**config.mk**
```make
export PLATFORM = asap7
export DESIGN_NAME = decode_queue
export DESIGN_NICKNAME = d
export VERILOG_FILES = /design/src/rtl/decode_queue.sv
export SDC_FILE = /design/constraint.sdc
export NUM_CORES = 1
export LEC_CHECK = 0
export BUFFER_PORTS_ARGS = -buffer_cell BUFx2_ASAP7_75t_R
export CAP_MARGIN = 20
export CELL_PAD_IN_SITES_DETAIL_PLACEMENT = 0
export CELL_PAD_IN_SITES_GLOBAL_PLACEMENT = 1
export CORE_MARGIN = 1
export CORE_UTILIZATION = 36
export CORNER = BC
export DETAILED_ROUTE_END_ITERATION = 6
export PLACE_DENSITY_LB_ADDON = 0.1
export SYNTH_ARGS = -nofsm -noshare
export SYNTH_HDL_FRONTEND = slang
export SYNTH_SLANG_ARGS = --single-unit
```
**constraint.sdc**
```tcl
# times in ps, capacitances in fF
create_clock -name CLK -period 240 [get_ports CLK]
set_clock_uncertainty 5 [all_clocks]
set_input_delay 48 -clock CLK [delete_from_list [all_inputs] [get_ports CLK]]
set_output_delay 48 -clock CLK [all_outputs]
set_load 10 [all_outputs]
```
**src/rtl/decode_queue.sv**
```systemverilog
// Decode stage: MIPS instructions are decoded on entry and held in a circular queue
// of DEPTH entries, with sticky halt, synchronous flush and optional LL/SC support.
module decode_queue #(
  parameter int unsigned DEPTH     = 4,
  parameter bit          ATOMIC_EN = 1'b1
) (
  input  logic                         CLK,
  input  logic                         nRST,
  input  logic                         flush,
  input  logic                         in_valid,
  output logic                         in_ready,
  input  logic [31:0]                  in_instr,
  input  logic [31:0]                  in_pc,
  output logic                         out_valid,
  input  logic                         out_ready,
  output logic [31:0]                  out_instr,
  output logic [31:0]                  out_pc,
  output logic [3:0]                   aluop,
  output logic                         wen,
  output logic                         regdst,
  output logic                         alusrc,
  output logic                         extop,
  output logic                         memtoreg,
  output logic                         dren,
  output logic                         dwen,
  output logic                         brnch_eq,
  output logic                         brnch_ne,
  output logic                         jmp,
  output logic                         jr,
  output logic                         jal,
  output logic                         shift,
  output logic                         lui,
  output logic                         atomic,
  output logic                         halt,
  output logic                         illegal,
  output logic [$clog2(DEPTH+1)-1:0]   count
);

  localparam int unsigned PtrW = $clog2(DEPTH);
  localparam int unsigned CntW = $clog2(DEPTH + 1);

  localparam logic [3:0] AluSll  = 4'd0;
  localparam logic [3:0] AluSrl  = 4'd1;
  localparam logic [3:0] AluAdd  = 4'd2;
  localparam logic [3:0] AluSub  = 4'd3;
  localparam logic [3:0] AluAnd  = 4'd4;
  localparam logic [3:0] AluOr   = 4'd5;
  localparam logic [3:0] AluXor  = 4'd6;
  localparam logic [3:0] AluNor  = 4'd7;
  localparam logic [3:0] AluSlt  = 4'd8;
  localparam logic [3:0] AluSltu = 4'd9;

  typedef struct packed {
    logic [3:0] aluop;
    logic wen, regdst, alusrc, extop, memtoreg, dren, dwen;
    logic brnch_eq, brnch_ne, jmp, jr, jal, shift, lui, atomic, halt, illegal;
  } ctl_t;

  typedef struct packed {
    logic [31:0] instr;
    logic [31:0] pc;
    ctl_t        ctl;
  } entry_t;

  typedef enum logic {StRun, StHalted} state_e;

  entry_t          mem [DEPTH];
  logic [PtrW-1:0] rd_ptr_q, wr_ptr_q;
  logic [CntW-1:0] count_q;
  state_e          state_q;
  ctl_t            dec;
  ctl_t            head_ctl;
  logic            push, pop;

  always_comb begin
    dec = '0;
    if (in_instr != 32'h0) begin
      case (in_instr[31:26])
        6'h00: begin
          dec.wen    = 1'b1;
          dec.regdst = 1'b1;
          case (in_instr[5:0])
            6'h00: begin dec.shift = 1'b1; dec.aluop = AluSll; end
            6'h02: begin dec.shift = 1'b1; dec.aluop = AluSrl; end
            6'h08: begin dec.jr = 1'b1; dec.wen = 1'b0; end
            6'h21: dec.aluop = AluAdd;
            6'h23: dec.aluop = AluSub;
            6'h24: dec.aluop = AluAnd;
            6'h25: dec.aluop = AluOr;
            6'h26: dec.aluop = AluXor;
            6'h27: dec.aluop = AluNor;
            6'h2a: dec.aluop = AluSlt;
            6'h2b: dec.aluop = AluSltu;
            default: begin dec = '0; dec.illegal = 1'b1; end
          endcase
        end
        6'h02: dec.jmp = 1'b1;
        6'h03: begin dec.jal = 1'b1; dec.wen = 1'b1; end
        6'h04: begin dec.brnch_eq = 1'b1; dec.aluop = AluSub; end
        6'h05: begin dec.brnch_ne = 1'b1; dec.aluop = AluSub; end
        6'h09, 6'h0a, 6'h0b: begin
          dec.wen    = 1'b1;
          dec.alusrc = 1'b1;
          dec.extop  = 1'b1;
          dec.aluop  = (in_instr[27:26] == 2'b01) ? AluAdd :
                       (in_instr[27:26] == 2'b10) ? AluSlt : AluSltu;
        end
        6'h0c, 6'h0d, 6'h0e: begin
          dec.wen    = 1'b1;
          dec.alusrc = 1'b1;
          dec.aluop  = (in_instr[27:26] == 2'b00) ? AluAnd :
                       (in_instr[27:26] == 2'b01) ? AluOr : AluXor;
        end
        6'h0f: begin
          dec.wen = 1'b1; dec.alusrc = 1'b1; dec.extop = 1'b1; dec.lui = 1'b1;
          dec.aluop = AluAdd;
        end
        6'h23: begin
          dec.wen = 1'b1; dec.alusrc = 1'b1; dec.extop = 1'b1;
          dec.memtoreg = 1'b1; dec.dren = 1'b1; dec.aluop = AluAdd;
        end
        6'h2b: begin
          dec.alusrc = 1'b1; dec.extop = 1'b1; dec.dwen = 1'b1; dec.aluop = AluAdd;
        end
        6'h30: begin
          if (ATOMIC_EN) begin
            dec.wen = 1'b1; dec.alusrc = 1'b1; dec.extop = 1'b1; dec.memtoreg = 1'b1;
            dec.dren = 1'b1; dec.atomic = 1'b1; dec.aluop = AluAdd;
          end else begin
            dec.illegal = 1'b1;
          end
        end
        6'h38: begin
          if (ATOMIC_EN) begin
            dec.wen = 1'b1; dec.alusrc = 1'b1; dec.extop = 1'b1; dec.memtoreg = 1'b1;
            dec.dwen = 1'b1; dec.atomic = 1'b1; dec.aluop = AluAdd;
          end else begin
            dec.illegal = 1'b1;
          end
        end
        6'h3f: dec.halt = 1'b1;
        default: dec.illegal = 1'b1;
      endcase
    end
  end

  // Readiness depends only on registered state, never on out_ready.
  assign in_ready  = (count_q != CntW'(DEPTH)) && (state_q == StRun);
  assign out_valid = (count_q != '0);
  assign push      = in_valid && in_ready;
  assign pop       = out_valid && out_ready;

  always_ff @(posedge CLK) begin
    if (!nRST || flush) begin
      rd_ptr_q <= '0;
      wr_ptr_q <= '0;
      count_q  <= '0;
      state_q  <= StRun;
    end else begin
      if (push) wr_ptr_q <= wr_ptr_q + PtrW'(1);
      if (pop)  rd_ptr_q <= rd_ptr_q + PtrW'(1);
      if (push && !pop)      count_q <= count_q + CntW'(1);
      else if (pop && !push) count_q <= count_q - CntW'(1);
      if (push && dec.halt) state_q <= StHalted;
    end
  end

  always_ff @(posedge CLK) begin
    if (push) mem[wr_ptr_q] <= '{instr: in_instr, pc: in_pc, ctl: dec};
  end

  assign head_ctl  = out_valid ? mem[rd_ptr_q].ctl : '0;
  assign out_instr = out_valid ? mem[rd_ptr_q].instr : '0;
  assign out_pc    = out_valid ? mem[rd_ptr_q].pc : '0;
  assign count     = count_q;

  assign aluop    = head_ctl.aluop;
  assign wen      = head_ctl.wen;
  assign regdst   = head_ctl.regdst;
  assign alusrc   = head_ctl.alusrc;
  assign extop    = head_ctl.extop;
  assign memtoreg = head_ctl.memtoreg;
  assign dren     = head_ctl.dren;
  assign dwen     = head_ctl.dwen;
  assign brnch_eq = head_ctl.brnch_eq;
  assign brnch_ne = head_ctl.brnch_ne;
  assign jmp      = head_ctl.jmp;
  assign jr       = head_ctl.jr;
  assign jal      = head_ctl.jal;
  assign shift    = head_ctl.shift;
  assign lui      = head_ctl.lui;
  assign atomic   = head_ctl.atomic;
  assign halt     = head_ctl.halt;
  assign illegal  = head_ctl.illegal;

endmodule
```
**asap7_excerpts/config.mk**
```make
# From asap7/config.mk (excerpt)
# The design's config.mk overrides what is set with ?=.
export DONT_USE_CELLS          = *x1p*_ASAP7* *xp*_ASAP7*
export DONT_USE_CELLS          += SDF* ICG*
export MIN_ROUTING_LAYER       ?= M2
export MIN_CLK_ROUTING_LAYER   ?= M4
export MAX_ROUTING_LAYER       ?= M7
```
**asap7_excerpts/tech.lef**
```lef
# From asap7/lef/asap7_tech_1x_201209.lef (excerpt)
LAYER M2
  TYPE ROUTING ;
  DIRECTION HORIZONTAL ;
  WIDTH 0.018 ;
  PITCH 0.045 0.036 ;
END M2
LAYER M3
  TYPE ROUTING ;
  DIRECTION VERTICAL ;
  PITCH 0.036 ;
  WIDTH 0.018 ;
END M3
LAYER M4
  TYPE ROUTING ;
  DIRECTION HORIZONTAL ;
  PITCH 0.048 ;
  WIDTH 0.024 ;
END M4
LAYER M5
  TYPE ROUTING ;
  DIRECTION VERTICAL ;
  PITCH 0.048 ;
  WIDTH 0.024 ;
END M5
LAYER M6
  TYPE ROUTING ;
  DIRECTION HORIZONTAL ;
  PITCH 0.064 ;
  WIDTH 0.032 ;
END M6
LAYER M7
  TYPE ROUTING ;
  DIRECTION VERTICAL ;
  PITCH 0.064 ;
  WIDTH 0.032 ;
  TYPE ROUTING ;
  DIRECTION VERTICAL ;
END M7
# From asap7/lef/asap7sc7p5t_28_R_1x_220121a.lef (excerpt)
SITE asap7sc7p5t
  CLASS CORE ;
  SIZE 0.054 BY 0.270 ;
END asap7sc7p5t
```
**asap7_excerpts/setRC.tcl**
```tcl
# From asap7/setRC.tcl (excerpt)
# kohm/um and fF/um, for estimates until the routed wires are extracted.
set_layer_rc -layer M2 -resistance 4.62311E-02 -capacitance 1.84542E-01
set_layer_rc -layer M3 -resistance 3.63251E-02 -capacitance 1.53955E-01
set_layer_rc -layer M4 -resistance 2.03083E-02 -capacitance 1.89434E-01
set_layer_rc -layer M5 -resistance 1.93005E-02 -capacitance 1.71593E-01
set_layer_rc -layer M6 -resistance 1.18619E-02 -capacitance 1.76146E-01
set_layer_rc -layer M7 -resistance 1.25311E-02 -capacitance 1.47030E-01
set_wire_rc -signal -resistance 3.23151E-02 -capacitance 1.73323E-01
set_wire_rc -clock -resistance 5.13971E-02 -capacitance 1.44549E-01
```
**asap7_excerpts/cells.lib**
```liberty
/* An excerpt, not the whole library; the values are those that the flow read. Cells: for some kinds
   of gate, the type with the most total area after synthesis of the first run. It also covers part
   of the worst setup path after synthesis of the first run. Delay tables are given for some arcs of
   that path. All files have the units and conditions of the first. Other cells, attributes and
   tables are omitted. */
/* asap7/lib/NLDM/asap7sc7p5t_AO_RVT_FF_nldm_211120.lib.gz */
library (asap7sc7p5t_AO_RVT_FF_nldm_211120) {
  delay_model : table_lookup;
  capacitive_load_unit (1,ff);
  leakage_power_unit : "1pW";
  time_unit : "1ps";
  voltage_unit : "1V";
  nom_temperature : 0;
  nom_voltage : 0.77;
  operating_conditions (PVT_0P77V_0C) {
    process : 1;
    temperature : 0;
    voltage : 0.77;
  }
  cell (AO21x1_ASAP7_75t_R) {
    area : 0.08748;
    leakage_power () {
      value : 82.0151;
    }
    pin (Y) {
      direction : output;
      function : "(A1 * A2) + (B)";
    }
    pin (A1) {
      direction : input;
      capacitance : 0.620008;
    }
    pin (A2) {
      direction : input;
      capacitance : 0.634173;
    }
    pin (B) {
      direction : input;
      capacitance : 0.634463;
    }
  }
}
/* asap7/lib/NLDM/asap7sc7p5t_OA_RVT_FF_nldm_211120.lib.gz */
library (asap7sc7p5t_OA_RVT_FF_nldm_211120) {
  cell (OA211x2_ASAP7_75t_R) {
    area : 0.11664;
    leakage_power () {
      value : 109.87;
    }
    pin (Y) {
      direction : output;
      function : "(A1 * B * C) + (A2 * B * C)";
    }
    pin (A1) {
      direction : input;
      capacitance : 0.541166;
    }
    pin (A2) {
      direction : input;
      capacitance : 0.570419;
    }
    pin (B) {
      direction : input;
      capacitance : 0.437017;
    }
    pin (C) {
      direction : input;
      capacitance : 0.447261;
    }
  }
}
/* asap7/lib/NLDM/asap7sc7p5t_SIMPLE_RVT_FF_nldm_211120.lib.gz */
library (asap7sc7p5t_SIMPLE_RVT_FF_nldm_250407) {
  lu_table_template (delay_template_7x7) {
    variable_1 : input_net_transition;
    variable_2 : total_output_net_capacitance;
  }
  cell (AND2x2_ASAP7_75t_R) {
    area : 0.08748;
    cell_leakage_power : 91.3895;
    leakage_power () {
      value : 91.3895;
    }
    pin (Y) {
      direction : output;
      function : "(A * B)";
    }
    pin (A) {
      direction : input;
      capacitance : 0.565527;
    }
    pin (B) {
      direction : input;
      capacitance : 0.577011;
    }
  }
  cell (NAND2x1_ASAP7_75t_R) {
    area : 0.08748;
    cell_leakage_power : 73.0228;
    leakage_power () {
      value : 73.0228;
    }
    pin (Y) {
      direction : output;
      function : "(!A) + (!B)";
    }
    pin (A) {
      direction : input;
      capacitance : 1.07898;
    }
    pin (B) {
      direction : input;
      capacitance : 1.08055;
    }
  }
  cell (NAND3x1_ASAP7_75t_R) {
    area : 0.16038;
    pin (Y) {
      direction : output;
      function : "(!A) + (!B) + (!C)";
      timing () {
        related_pin : "C";
        timing_sense : negative_unate;
        timing_type : combinational;
        cell_rise (delay_template_7x7) {
          index_1 ("5, 10, 20, 40, 80, 160, 320");
          index_2 ("0.72, 1.44, 2.88, 5.76, 11.52, 23.04, 46.08");
          values ( \
            "10.8829, 12.9302, 16.903, 24.6576, 39.9629, 70.4308, 131.238", \
            "12.5021, 14.5585, 18.5541, 26.3416, 41.675, 72.1383, 132.94", \
            "15.8824, 17.9823, 21.9882, 29.7872, 45.1398, 75.6338, 136.461", \
            "21.3146, 23.981, 28.7165, 36.8085, 52.1741, 82.6925, 143.536", \
            "29.3303, 32.8168, 38.9206, 49.321, 66.3438, 96.8911, 157.764", \
            "41.6878, 46.1812, 53.8823, 67.5979, 89.7058, 125.17, 186.273", \
            "61.5529, 67.1252, 77.2317, 94.8229, 123.673, 170.141, 242.451" \
          );
        }
      }
    }
    pin (A) {
      direction : input;
      capacitance : 1.42068;
    }
    pin (B) {
      direction : input;
      capacitance : 1.38196;
    }
    pin (C) {
      direction : input;
      capacitance : 1.33341;
    }
  }
}
/* asap7/lib/NLDM/asap7sc7p5t_SEQ_RVT_FF_nldm_220123.lib */
library (asap7sc7p5t_SEQ_RVT_FF_nldm_220123) {
  lu_table_template (delay_template_7x7) {
    variable_1 : input_net_transition;
    variable_2 : total_output_net_capacitance;
  }
  cell (DFFHQNx1_ASAP7_75t_R) {
    area : 0.2916;
    leakage_power () {
      value : 150.698;
    }
    pin (QN) {
      direction : output;
      function : "IQN";
      timing () {
        related_pin : "CLK";
        timing_sense : non_unate;
        timing_type : rising_edge;
        cell_fall (delay_template_7x7) {
          index_1 ("5, 10, 20, 40, 80, 160, 320");
          index_2 ("0.72, 1.44, 2.88, 5.76, 11.52, 23.04, 46.08");
          values ( \
            "32.221, 35.789, 41.5655, 50.4255, 65.2031, 92.4605, 145.878", \
            "33.746, 37.3171, 43.095, 51.954, 66.7169, 93.9906, 147.409", \
            "36.461, 40.0331, 45.8049, 54.6668, 69.46, 96.7046, 150.123", \
            "40.3932, 43.9543, 49.7248, 58.5865, 73.3693, 100.627, 154.045", \
            "45.564, 49.1282, 54.8955, 63.7651, 78.5317, 105.809, 159.231", \
            "52.3004, 55.8437, 61.6145, 70.4879, 85.2735, 112.537, 165.966", \
            "60.604, 64.1543, 69.9242, 78.7897, 93.5819, 120.861, 174.31" \
          );
        }
      }
    }
    pin (CLK) {
      direction : input;
      capacitance : 0.52201;
    }
    pin (D) {
      direction : input;
      capacitance : 0.62135;
    }
    ff (IQN,IQNN) {
      clocked_on : "CLK";
      next_state : "!D";
    }
  }
}
```
; ---- After elaboration in Yosys (flattened, before gate mapping)
; Memories as Yosys holds them, arrays and structs flattened. A register that Yosys moved wholly into a read port is not among the register bits.
; Cells that the tools add are included.
; Widths: inputs -> output; s select.
[classes]
add_sub_neg = 4
n_eq_ne = 29
n_mux = 38
n_bitwise = 1
reduce_logical = 31
[op_table]
columns = operator, count
row1 = $eq 6x6->1 const B, 13
row2 = $mux 32, 2
row3 = $eq 6x4->1 const B, 8
row4 = $mux 21, 2
row5 = $pmux 4 s9, 1
row6 = $reduce_or 11->1, 3
row7 = $reduce_bool 32->1, 1
row8 = $pmux 1 s2, 13
row9 = $pmux 4 s5, 1
row10 = $eq 6x2->1 const B, 3
row11 = $reduce_or 16->1, 1
row12 = $eq 6x3->1 const B, 2
row13 = $logic_not 6->1, 2
row14 = $mux 1, 11
row15 = $reduce_or 10->1, 1
row16 = $reduce_or 2->1, 5
row17 = $mux 9, 1
row18 = $reduce_or 3->1, 3
row19 = $mux 2, 4
row20 = $reduce_or 8->1, 1
row21 = $logic_and 1x1->1, 6
row22 = $mux 3, 2
row23 = $reduce_or 5->1, 1
row24 = $add 2x1->2 const B, 2
row25 = other kinds (12), 14
[totals]
reg_bits = 8
ramBits = 340
inputBits = 69
output_inout_bits = 90
memories = 1
[mem_list]
columns = name, depth, word_bits, read_ports, rd_clocked_by_memory_dff, wr, line
row1 = mem, 4, 85, 1, 1, 1, 67  ; entry_t mem [DEPTH];

; ---- Longest topological paths before layout
; Gate-level depths: netlist of the first run.
[depth]
depth_word = 7
ltp_mapped = 8
depth_no_buf = 5

; ---- Least setup slack after synthesis of the first run
; OpenSTA, ideal clock, no wires.
[synth_path]
path_type = register to output
from = register count_q[0] (netlist: count[0])
to = output out_pc[22]
arrival_ps = 175.5
t_required_ps = 187.0
slack_ps = 11.5
path_stages_with_launch = 5
path_cell_list = DFFHQNx1 -> NAND3x1 -> BUFx2 -> BUFx2 -> OA21x2
[synth_via]
elab_chain_len = 2
[synth_rtl]
columns = item, line
row1 = from (decl), 69  ; logic [CntW-1:0] count_q;
row2 = from (signal assigned), 162  ; if (push && !pop) count_q <= count_q + CntW'(1);
row3 = from (signal assigned), 163  ; else if (pop && !push) count_q <= count_q - CntW'(1);
row4 = $reduce_bool 3->1, 149  ; assign out_valid = (count_q != '0);
row5 = net out_valid, 14  ; output logic out_valid,
row6 = $mux 32, 174  ; assign out_pc = out_valid ? mem[rd_ptr_q].pc : '0;
row7 = to (decl), 17  ; output logic [31:0] out_pc,
; The timed path passes the listed nets, and every way through them passes these cells.

; ---- Cells and area after synthesis of the first run, for the excerpt's cell types
[synth_cells_by_type]
columns = cell_type, count, area_um2
row1 = DFFHQNx1, 350, 102.060
row2 = OA211x2, 175, 20.412
row3 = NAND2x1, 219, 19.158
row4 = AO21x1, 207, 18.108
row5 = AND2x2, 166, 14.522
row6 = NAND3x1, 1, 0.160
row7 = other types (31), 815, 69.882
row8 = all cells, 1933, 244.302

; ---- Slew, load and delay along the worst setup path after synthesis of the first run
; OpenSTA, ideal clock, no wires.
[synth_launch]
path_type = register to output
launch_clock_arrival_ps = 0.0
[synth_path_arcs]
columns = cell_type, pins, edge_in_out, in_slew_ps, fanout, load_fF, arc_delay_ps
row1 = DFFHQNx1, CLK -> QN, rise -> fall, 0.0, 5, 4.75, 45.8
row2 = NAND3x1, C -> Y, fall -> rise, 33.5, 6, 3.96, 29.5
row3 = BUFx2, A -> Y, rise -> rise, 37.4, 10, 6.13, 27.3
row4 = BUFx2, A -> Y, rise -> rise, 21.7, 10, 15.73, 37.2
row5 = OA21x2, B -> Y, rise -> rise, 49.4, 1, 10.00, 35.7
[synth_path_end]
arrival_ps = 175.5
t_required_ps = 187.0
slack_ps = 11.5

==> reports/results.tsv, run 1 <==
metric	value	unit
grt ovf	0	
worst setup path endpoint	illegal	
crit start category	register	
area grow syn2layout	16.3	%
cell taking the most area after synthesis	DFFHQNx1	
Power Density	21300	nW/um2
Die ar.	787	um2
fraction of layout cells with a size suffix above 1	46.2	%
Worst EP required	187	ps
run status	finished with violations	
DRT antenna net count	0	
Post-Route WL	5900	um
Worst path max stage delay	60	ps
I/O pin cnt	159	
largest net degree at the start of global routing	55	
Final setup viols	86	
# nets final	2231	
Max transition margin	65.4	%
vias	17100	
Core ar.	673	um2
pre-CTS WS	-0.567	ps
placed cell area	259	um2
# rows	96	
setup TNS	-5269	ps
Initial DRC Count	345	
Net Count, Synth	2002	
maximum clock rate	3110	MHz
Max clock buf depth	3	
worst flop-to-flop path startpoint	count[0]$_SDFFE_PP0P_	
crit end category	output port	
Fin. Hold Viols	0	
fin area	284	um2
Clk network pwr share	31.3	%
Crit path depth	4	
vias per cell	7.07	
overall power	6.04	mW
reg2reg path depth	7	
Routed WL per cell	2.44	um
part of the power in registers	48.7	%
top cell type's share of synthesized area	41.8	%
Netlist cell types	37	
Worst-Margin Slew	111	ps
Clk Latency, worst-skew pair	71	ps
register clock-pin slew on the reported worst setup and hold paths	15	ps
Lkg Pwr	207	nW
switching power	1.58	mW
CTS buffer count	21	
routability cong.	0.540	
Avg Inst Size Synth	0.126	um2
top post-synthesis cells by area	DFFHQNx1 (42%), OA211x2 (8.4%), NAND2x1 (7.8%)	
worst-path cell chain	BUFx24, OA211x2, OA21x2, BUFx6f	
port buffer count	158	
Syn Inst Count	1933	
dpl hpwl	3780	um
CP max stage cell	DFFHQNx3	
final worst setup slack	-81.7	ps
DRC Markers	0	
Seq/Total Area, Yosys	41.8	%
crit path max fanout	54	
antenna cell count	0	
max-slew violation count	0	
Sw Share	26.1	%
Pre-antenna DRT Iters	4	
first-pass GRT wire length	8890	um
Yosys reg bits	350	
failing checks	negative setup slack	
Final Cycle Share	134	%
R2R setup slack	10	ps
worst reg2reg endpoint	mem[2][34]$_DFFE_PP_	
CTS tree	done	
Root Buffer	BUFx8	
WP buf/inv	2	
Worst Path Arrival	269	ps
CTS sink count	350	
Filler cells	3470	
Int Pwr	4.46	mW
RSZ-0062 raised after global routing	true	
post-layout minimum cycle time	322	ps
Die Span X	28.1	um
VDD IR max	9.21	mV
mapped cell area	244	um2
Global Route Usage Sum	8.78	%
HP Class	in -> reg	
die height	28.1	um
number of global-route vias before repair	15500	
Warnings, synthesis	1	
WS Path Type	reg -> out	
total of max-cap violations	0	
CP delay by family, top	compound AO/OA/AOI/OAI gates	
Max H-tree Level	1	
Initial Util	36.3	%
combinational power share	20.0	%
sequential cells by signal, summed over array words and instances, names as in the netlist, named ones only:
| signal | count |
|---|---|
| rd_ptr_q | 2 |
| wr_ptr_q | 2 |
| state_q | 1 |
| count | 3 |
| mem | 340 |
logic make-up (layout without fill, tap and decap cells):
logic type / after synthesis / after routing / share of synthesized area, %
DFF: 350 / 350 / 41.8
and+or+nand+nor: 598 / 598 / 21.7
AOI/OAI and AO/OA: 635 / 635 / 26.7
buffers and inverters: 345 / 589 / 9.51
xor gates and xnor gates: 5 / 5 / 0.328
final cells by class:
cell class                      count  area, um2  area share, %
Clock buffer                       35       9.03           3.18
Inverter                          190       8.43           2.96
Clock inverter                      3      0.321          0.113
Timing Repair Buffer              361       37.7           13.3
Multi-Input combinational cell   1238        120           42.1
Sequential cell                   350        102           35.9
Tap cell                          241       7.03           2.47
metal layers:
metal / up-vias / wire length, um / track usage (%)
M5: 0 / 132 / 1.33
M2: 9550 / 2710 / 22.3
M7: - / 0 / 0
M1: 6836 / - / -
M6: 0 / 0 / 0
M4: 122 / 322 / 1.78
M3: 586 / 2740 / 17.3
stage by stage:
stage                     utilization (%)  instances  hold WS, ps
after detailed placement             38.4       2266         39.6
after global routing                 42.2       2418        0.155
after global placement               38.4       2266         39.5
after floorplan                         -       1933         38.6
after CTS                            41.9       2414       0.0795
final                                42.2       2418         2.96
power groups by stage:
stage,sequential (mW),combinational [mW],clock [mW]
after global placement,3.01,1.12,0
after detailed placement,3.01,1.13,0
final,2.94,1.21,1.89
after floorplan,2.99,0.987,0
after global routing,2.96,1.27,1.98
after CTS,2.94,1.20,1.92
cells in the mapped netlist, drive strengths merged:
library cell / instances
OR3: 11
OA31: 2
BUF: 155
XNOR2: 4
AND2: 167
OA21: 132
AOI211: 1
OR5: 1
AO31: 1
OR2: 3
NOR2: 151
XOR2: 1
INV: 190
AND5: 2
NAND2: 219
DFFHQN: 350
AO221: 3
OA211: 175
OAI21: 5
AO211: 1
AND3: 21
AO22: 1
OR4: 7
AOI21: 3
NAND3: 1
AO21: 309
AND4: 15
AO32: 2
placed cells by master, fill, tap and decap left out, types with 5 or more instances in the layout:
cell,Yosys,final
BUFx6f,40,96
AO21x2,102,102
AND4x1,15,15
NAND2x1,219,214
BUFx16f,0,18
BUFx3,21,64
OA21x2,132,132
AND2x2,166,166
INVx1,189,188
BUFx2,90,179
NOR2x1,151,151
OAI21x1,5,5
NAND2x2,0,5
OR4x1,7,7
BUFx12,0,5
AO21x1,207,207
BUFx12f,1,14
OR3x1,11,9
OA211x2,175,175
DFFHQNx1,350,345
BUFx4f,3,14
AND3x1,18,17
worst min-delay path by stage:
stage / cells after the start / end / from
floorplan: 2 / mem[2][10]$_DFFE_PP_ / mem[2][10]$_DFFE_PP_
global placement: 2 / mem[2][81]$_DFFE_PP_ / mem[2][81]$_DFFE_PP_
detailed placement: 2 / mem[3][38]$_DFFE_PP_ / mem[3][38]$_DFFE_PP_
CTS: 3 / mem[1][35]$_DFFE_PP_ / in_pc[14]
global route: 3 / mem[0][33]$_DFFE_PP_ / in_pc[12]
finish: 2 / mem[1][54]$_DFFE_PP_ / in_instr[1]
what timing repair did:
item | in CTS | in global routing
hold endpoints to repair | 204 | 1
pin swaps | 20 | 18
setup endpoints to repair | 87 | 88
cloned | 0 | 1
setup buffers | 6 | 4
hold buffers | 104 | 1
gates resized for setup | 220 | 46
Power figures use the tool's default switching activity.
==> run 2, diff against run 1 <==
Settings changed: CAP_MARGIN 20 to unset, HOLD_SLACK_MARGIN set to 6.0.
Clock period 240 ps to 360 ps, I/O delays scaled along.
==> run 2 against run 1 <==
- the flow now finishes without violations
- highest routed layer unchanged
- hold slack improved by 9.1 ps
- first-iteration DRC count rose by 0.58%
- largest power group unchanged
- sequential share of layout area rose by 2.8 points
- clock power fell by 40%
==> reports/results.tsv, run 2 (same netlist as run 1, synthesis figures left out) <==
metric	value	unit	change
# nets final	2081		-6.7%
CP max stage cell	DFFHQNx3		
Final Util	39.1	%	-3.1 points
Worst path max stage delay	59	ps	about the same
I/O pin cnt	159		unchanged
dpl hpwl	3740	um	-1.2%
VDD IR max	5.25	mV	-43%
max FFs per register	340		unchanged
Initial Util	36.3	%	unchanged
Die Span X	28.1	um	unchanged
overall power	3.84	mW	-36%
CTS sink count	350		unchanged
Final setup viols	0		-100%
max-slew violation count	0		unchanged
crit start category	register		
Initial DRC Count	347		+0.58%
placed cell area	253	um2	-2.1%
Worst-Margin Slew	123	ps	+12.3 ps
port buffer count	158		unchanged
routability cong.	0.541		+0.33%
crit end category	output port		
Filler cells	3497		+0.78%
DRT antenna net count	0		unchanged
grt ovf	0		unchanged
DRC Markers	0		unchanged
Clk Latency, worst-skew pair	70	ps	about the same
post-layout minimum cycle time	354	ps	
cts hold-fix bufs	0		-100%
CTS tree	done		
Most flops, register	mem		
Pre-antenna DRT Iters	5		+1
run status	complete, no violations		
Worst EP required	283	ps	+96 ps
commonest non-fill, non-tap cell in the layout	DFFHQNx1		
Max H-tree Level	1		unchanged
vias	16600		-3.0%
HP Class	in -> reg		
min-delay src	in_pc[22]		
register clock-pin slew on the reported worst setup and hold paths	17	ps	+2 ps
Power Density	14600	nW/um2	-31%
# rows	96		unchanged
Core ar.	673	um2	unchanged
antenna cell count	0		unchanged
most frequent cells in the layout	DFFHQNx1 (348), NAND2x1 (211), AO21x1 (207)		
Worst Path Arrival	277	ps	+8 ps
worst-path cell chain	BUFx3, BUFx6f, OA211x2, OA21x2, BUFx2		
crit path max fanout	44		-19%
M4 WL	411	um	+28%
die height	28.1	um	unchanged
fin cells	2264		-6.4%
vias per cell	7.32		+3.6%
M3 WL	2790	um	+2.0%
Routed WL per cell	2.63	um	+7.9%
WS Path Type	reg -> out		
total of max-cap violations	0		unchanged
Final Cycle Share	98.4	%	
Max clock buf depth	3		unchanged
number of global-route vias before repair	15000		-2.8%
Root Buffer	BUFx8		
M2 wire length	2610	um	-3.7%
area grow syn2layout	7.84	%	
placed insts	2221		-2.0%
maximum clock rate	2820	MHz	
fin area	263	um2	-7.3%
Fin. Hold Viols	0		unchanged
CTS buffer count	21		unchanged
Die ar.	787	um2	unchanged
fraction of layout cells with a size suffix above 1	42.1	%	-4.1 points
Global Route Usage Sum	8.78	%	about the same
worst flop-to-flop path startpoint	count[2]$_SDFFE_PP0P_		
Lkg Pwr	181	nW	-13%
Post-Route WL	5960	um	+1.0%
first-pass GRT wire length	8760	um	-1.4%
Max transition margin	61.6	%	-3.8 points
largest net degree at the start of global routing	84		+53%
[run 2: critical path: cells and delay by family (launching register included)]
family,cells,cell delay (ps)
DFF,1,59
buffers and inverters,3,64
AOI/OAI and AO/OA,2,58
[run 2: power breakdown]
part / leakage [nW] / internal (mW) / switching [mW]
registers: 55.4 / 1.81 / 0.146
clock network: 7.76 / 0.598 / 0.536
logic: 117 / 0.408 / 0.341
total: 181 / 2.82 / 1.02
[run 2: final cells by class]
cell class | count | area (um2) | share of cell area [%]
Clock inverter | 3 | 0.292 | 0.111
Sequential cell | 350 | 102 | 38.8
Tap cell | 241 | 7.03 | 2.67
Multi-Input combinational cell | 1238 | 120 | 45.5
Inverter | 190 | 8.43 | 3.20
Timing Repair Buffer | 211 | 18.1 | 6.87
Clock buffer | 31 | 7.73 | 2.93
[run 2: through the flow]
step                TNS [ps]  hold slack [ps]  worst slack [ps]
finish                     0             12.0              5.83
global route          -0.365             8.09            -0.305
CTS                        0             9.24             0.578
detailed placement         0             39.5              68.4
global placement           0             39.5              67.4
floorplan                  0             38.6               108
[run 2: repair_timing]
| item | CTS | global route |
|---|---|---|
| setup buffers | 4 | 4 |
| pin swaps | 23 | 31 |
| gates cloned | 0 | 1 |
| gates resized for setup | 7 | 28 |
| setup endpoints to repair | 70 | 69 |
[run 2: final timing paths]
| kind | slack (ps) | to | cells after the start |
|---|---|---|---|
| setup / recovery | 6 | memtoreg | 5 |
| hold / removal | 12 | mem[1][43]$_DFFE_PP_ | 2 |
| setup reg to reg | 105 | mem[2][81]$_DFFE_PP_ | 6 |
| hold reg to reg | 40 | mem[3][46]$_DFFE_PP_ | 2 |
[run 2: routing by layer]
| layer | up-vias | GRT usage [%] | share of wire [%] |
|---|---|---|---|
| M1 | 6532 | - | - |
| M2 | 9267 | 21.4 | 44 |
| M3 | 655 | 17.6 | 47 |
| M4 | 126 | 2.17 | 6.9 |
| M5 | 0 | 1.47 | 2.6 |
| M6 | 0 | 0 | 0 |
| M7 | - | 0 | 0 |
==> run 3, diff against run 2 <==
Settings changed: ABC_AREA set to 1.
==> run 3 against run 2 <==
- the run now ends with negative setup slack unresolved
- sequential power grew 6%
- clock power grew 9%
- synthesized cell count shrank 8.0%
- combinational power grew 9.0%
- count of clock-buffer cells in the layout shrank 1
- global-route usage shrank 0.32 points
- sequential cell count is the same
- utilization grew 0.99 points
- largest power group unchanged
- first-iteration DRC count grew 16%
==> reports/results.tsv, run 3 <==
metric	value	unit	change
run status	finished with violations		
failing checks	negative setup slack		
DRC Markers	0		unchanged
Avg Inst Size Synth	0.129	um2	+2.3%
cell taking the most area after synthesis	DFFHQNx1		
I/O pin cnt	159		unchanged
Clk Latency, worst-skew pair	68	ps	-2 ps
Initial DRC Count	402		+16%
crit start category	register		
grt ovf	0		unchanged
routability cong.	0.554		+2.3%
crit path max fanout	50		+14%
top post-synthesis cells by area	DFFHQNx1 (44%), AO21x1 (25%), NOR2x1 (13%)		
Die ar.	743	um2	-5.5%
combinational power share	19.8	%	+0.3 points
Pre-antenna DRT Iters	4		-1
max FFs per register	340		unchanged
fraction of layout cells with a size suffix above 1	17.1	%	-25 points
max-slew violation count	0		unchanged
Most flops, register	mem		
Async S/R FF share, synth	0	%	unchanged
most frequent cells in the layout	AO21x1 (644), DFFHQNx1 (347), NOR2x1 (337)		
Worst EP required	283	ps	about the same
Main synth FF type	DFFHQNx1		
antenna cell count	0		unchanged
top cell type's share of synthesized area	44.4	%	+2.6 points
# nets final	1938		-6.9%
vias per cell	7.23		-1.3%
part of the power in registers	50.4	%	-0.6 points
first-pass GRT wire length	8000	um	-8.7%
DRT antenna net count	0		unchanged
Max clock buf depth	3		unchanged
CTS tree	done		
port buffer count	158		unchanged
dpl hpwl	3390	um	-9.3%
WS Path Type	reg -> out		
switching power	1.12	mW	+9.8%
fin area	254	um2	-3.6%
M3 WL	2450	um	-12%
Lkg Pwr	155	nW	-14%
Int Pwr	2.99	mW	+6.1%
Warnings, synthesis	1		unchanged
final worst setup slack	-0.171	ps	-6.00 ps
Root Buffer	BUFx8		
Sw Share	27.3	%	+0.69 points
M4 WL	318	um	-23%
Netlist cell types	25		-32%
die height	27.3	um	-2.8%
M2 wire length	2420	um	-7.1%
VDD IR max	5.34	mV	+1.8%
count leader, synth	AO21x1		
cts hold-fix bufs	0		unchanged
placed cell area	243	um2	-4.2%
total of max-cap violations	0		unchanged
Clk network pwr share	29.8	%	+0.3 points
Routed WL per cell	2.51	um	-4.6%
Post-Route WL	5310	um	-11%
Power Density	16200	nW/um2	+11%
HP Class	in -> reg		
Final Cycle Share	100	%	+1.7 points
Worst Path Arrival	283	ps	+6 ps
CTS sink count	350		unchanged
fin cells	2116		-6.5%
largest net degree at the start of global routing	58		-31%
register clock-pin slew on the reported worst setup and hold paths	15	ps	-2 ps
vias	15300		-7.7%
Max H-tree Level	1		unchanged
commonest non-fill, non-tap cell in the layout	AO21x1		
Post-synth top cells	AO21x1 (644), DFFHQNx1 (350), NOR2x1 (337)		
post-layout minimum cycle time	360	ps	+6.00 ps
Initial Util	36.3	%	about the same
# rows	93		-3.1%
mapped cell area	230	um2	-5.9%
area grow syn2layout	10.6	%	
number of global-route vias before repair	14100		-5.9%
Max transition margin	53.7	%	-7.9 points
Final setup viols	1		+1
crit end category	output port		
CTS buffer count	20		-4.8%
Core ar.	633	um2	-5.9%
Seq/Total Area, Yosys	44.4	%	+2.6 points
Worst-Margin Slew	148	ps	+25.3 ps
placed insts	2070		-6.8%
Global Route Usage Sum	8.46	%	-0.32 points
Die Span X	27.3	um	-2.8%
Net Count, Synth	1847		-7.7%
Fin. Hold Viols	0		unchanged
maximum clock rate	2780	MHz	-1.7%
Yosys reg bits	350		unchanged
Syn Inst Count	1778		-8.0%
-- run 3: changes by cell type in the layout (fill, tap and decap cells not counted), moves of 124 or more --
| cell | change |
|---|---|
| OA211x2 | -175 |
| AOI21x1 | +124 |
| NAND2x1 | -183 |
| INVx1 | -153 |
| AO21x1 | +437 |
| NOR2x1 | +186 |
| OA21x2 | -128 |
-- run 3: repair_timing --
item,4_1_cts,5_1_grt
gates cloned,1,0
endpoints found under the hold margin,0,0
resized for setup,8,37
pin swaps,0,14
setup endpoints to repair,85,67
setup buffers,5,4
-- run 3: logic make-up (layout without fill, tap and decap cells) --
kind of cell,after synthesis,count (layout),share of synthesized area (%)
simple gates,451,451,17.8
compound gates,791,791,32.0
flops,350,350,44.4
buf+inv,186,291,5.82
-- run 3: per-stage QoR --
step / total power [mW] / utilization, % / setup TNS [ps] / worst slack [ps] / hold slack [ps]
final: 4.11 / 40.1 / -0.171 / -0.171 / 13.9
after global routing: 4.23 / 40.1 / -0.667 / -0.249 / 8.10
after CTS: 4.13 / 39.9 / 0 / 3.62 / 8.18
after detailed placement: 2.92 / 38.3 / 0 / 58.8 / 31.4
after global placement: 2.92 / 38.3 / 0 / 62.8 / 30.8
after floorplan: 2.81 / - / 0 / 53.6 / 30.0
-- run 3: final timing paths --
path / start / slack [ps] / depth (start not counted) / end
worst max-delay path: register / -0.2 / 5 / out_instr[14]
worst min-delay path: in_pc[18] / 14 / 2 / mem[2][39]$_DFFE_PP_
worst max register to register: count[0]$_SDFFE_PP0P_ / 104 / 7 / mem[0][41]$_DFFE_PP_
worst min register to register: mem[0][20]$_DFFE_PP_ / 31 / 1 / mem[0][20]$_DFFE_PP_
-- run 3: cell type report --
class / instances / area [um2]
clock buffer: 30 / 8.50
clock inverter: 6 / 0.714
fill: 3158 / 379
inverter: 41 / 1.95
multi-input combinational: 1242 / 115
sequential: 350 / 102
tap: 233 / 6.79
timing repair buffer: 213 / 19.3
timing repair inverter: 1 / 0.0583
-- run 3: layer usage --
metal	share of wire, %	track usage, %
M2	46	21.3
M3	46	16.6
M4	6.0	1.81
M5	2.4	1.50
M6	0	0
M7	0	0
-- run 3: power by group through the flow --
| stage | clock, mW | combinational [mW] | sequential [mW] |
|---|---|---|---|
| 5_1_grt | 1.29 | 0.854 | 2.09 |
| 4_1_cts | 1.25 | 0.812 | 2.07 |
| 6_report | 1.23 | 0.815 | 2.07 |
| 3_5_place_dp | 0 | 0.804 | 2.12 |
| 3_3_place_gp | 0 | 0.802 | 2.12 |
| 2_1_floorplan | 0 | 0.705 | 2.11 |
-- run 3: worst max-delay path, stage by stage, from the launching register on --
cell and delay, ps:
DFFHQNx3 59, BUFx12f 21, AO21x1 33, AO21x1 18
AOI21x1 9, BUFx2 27
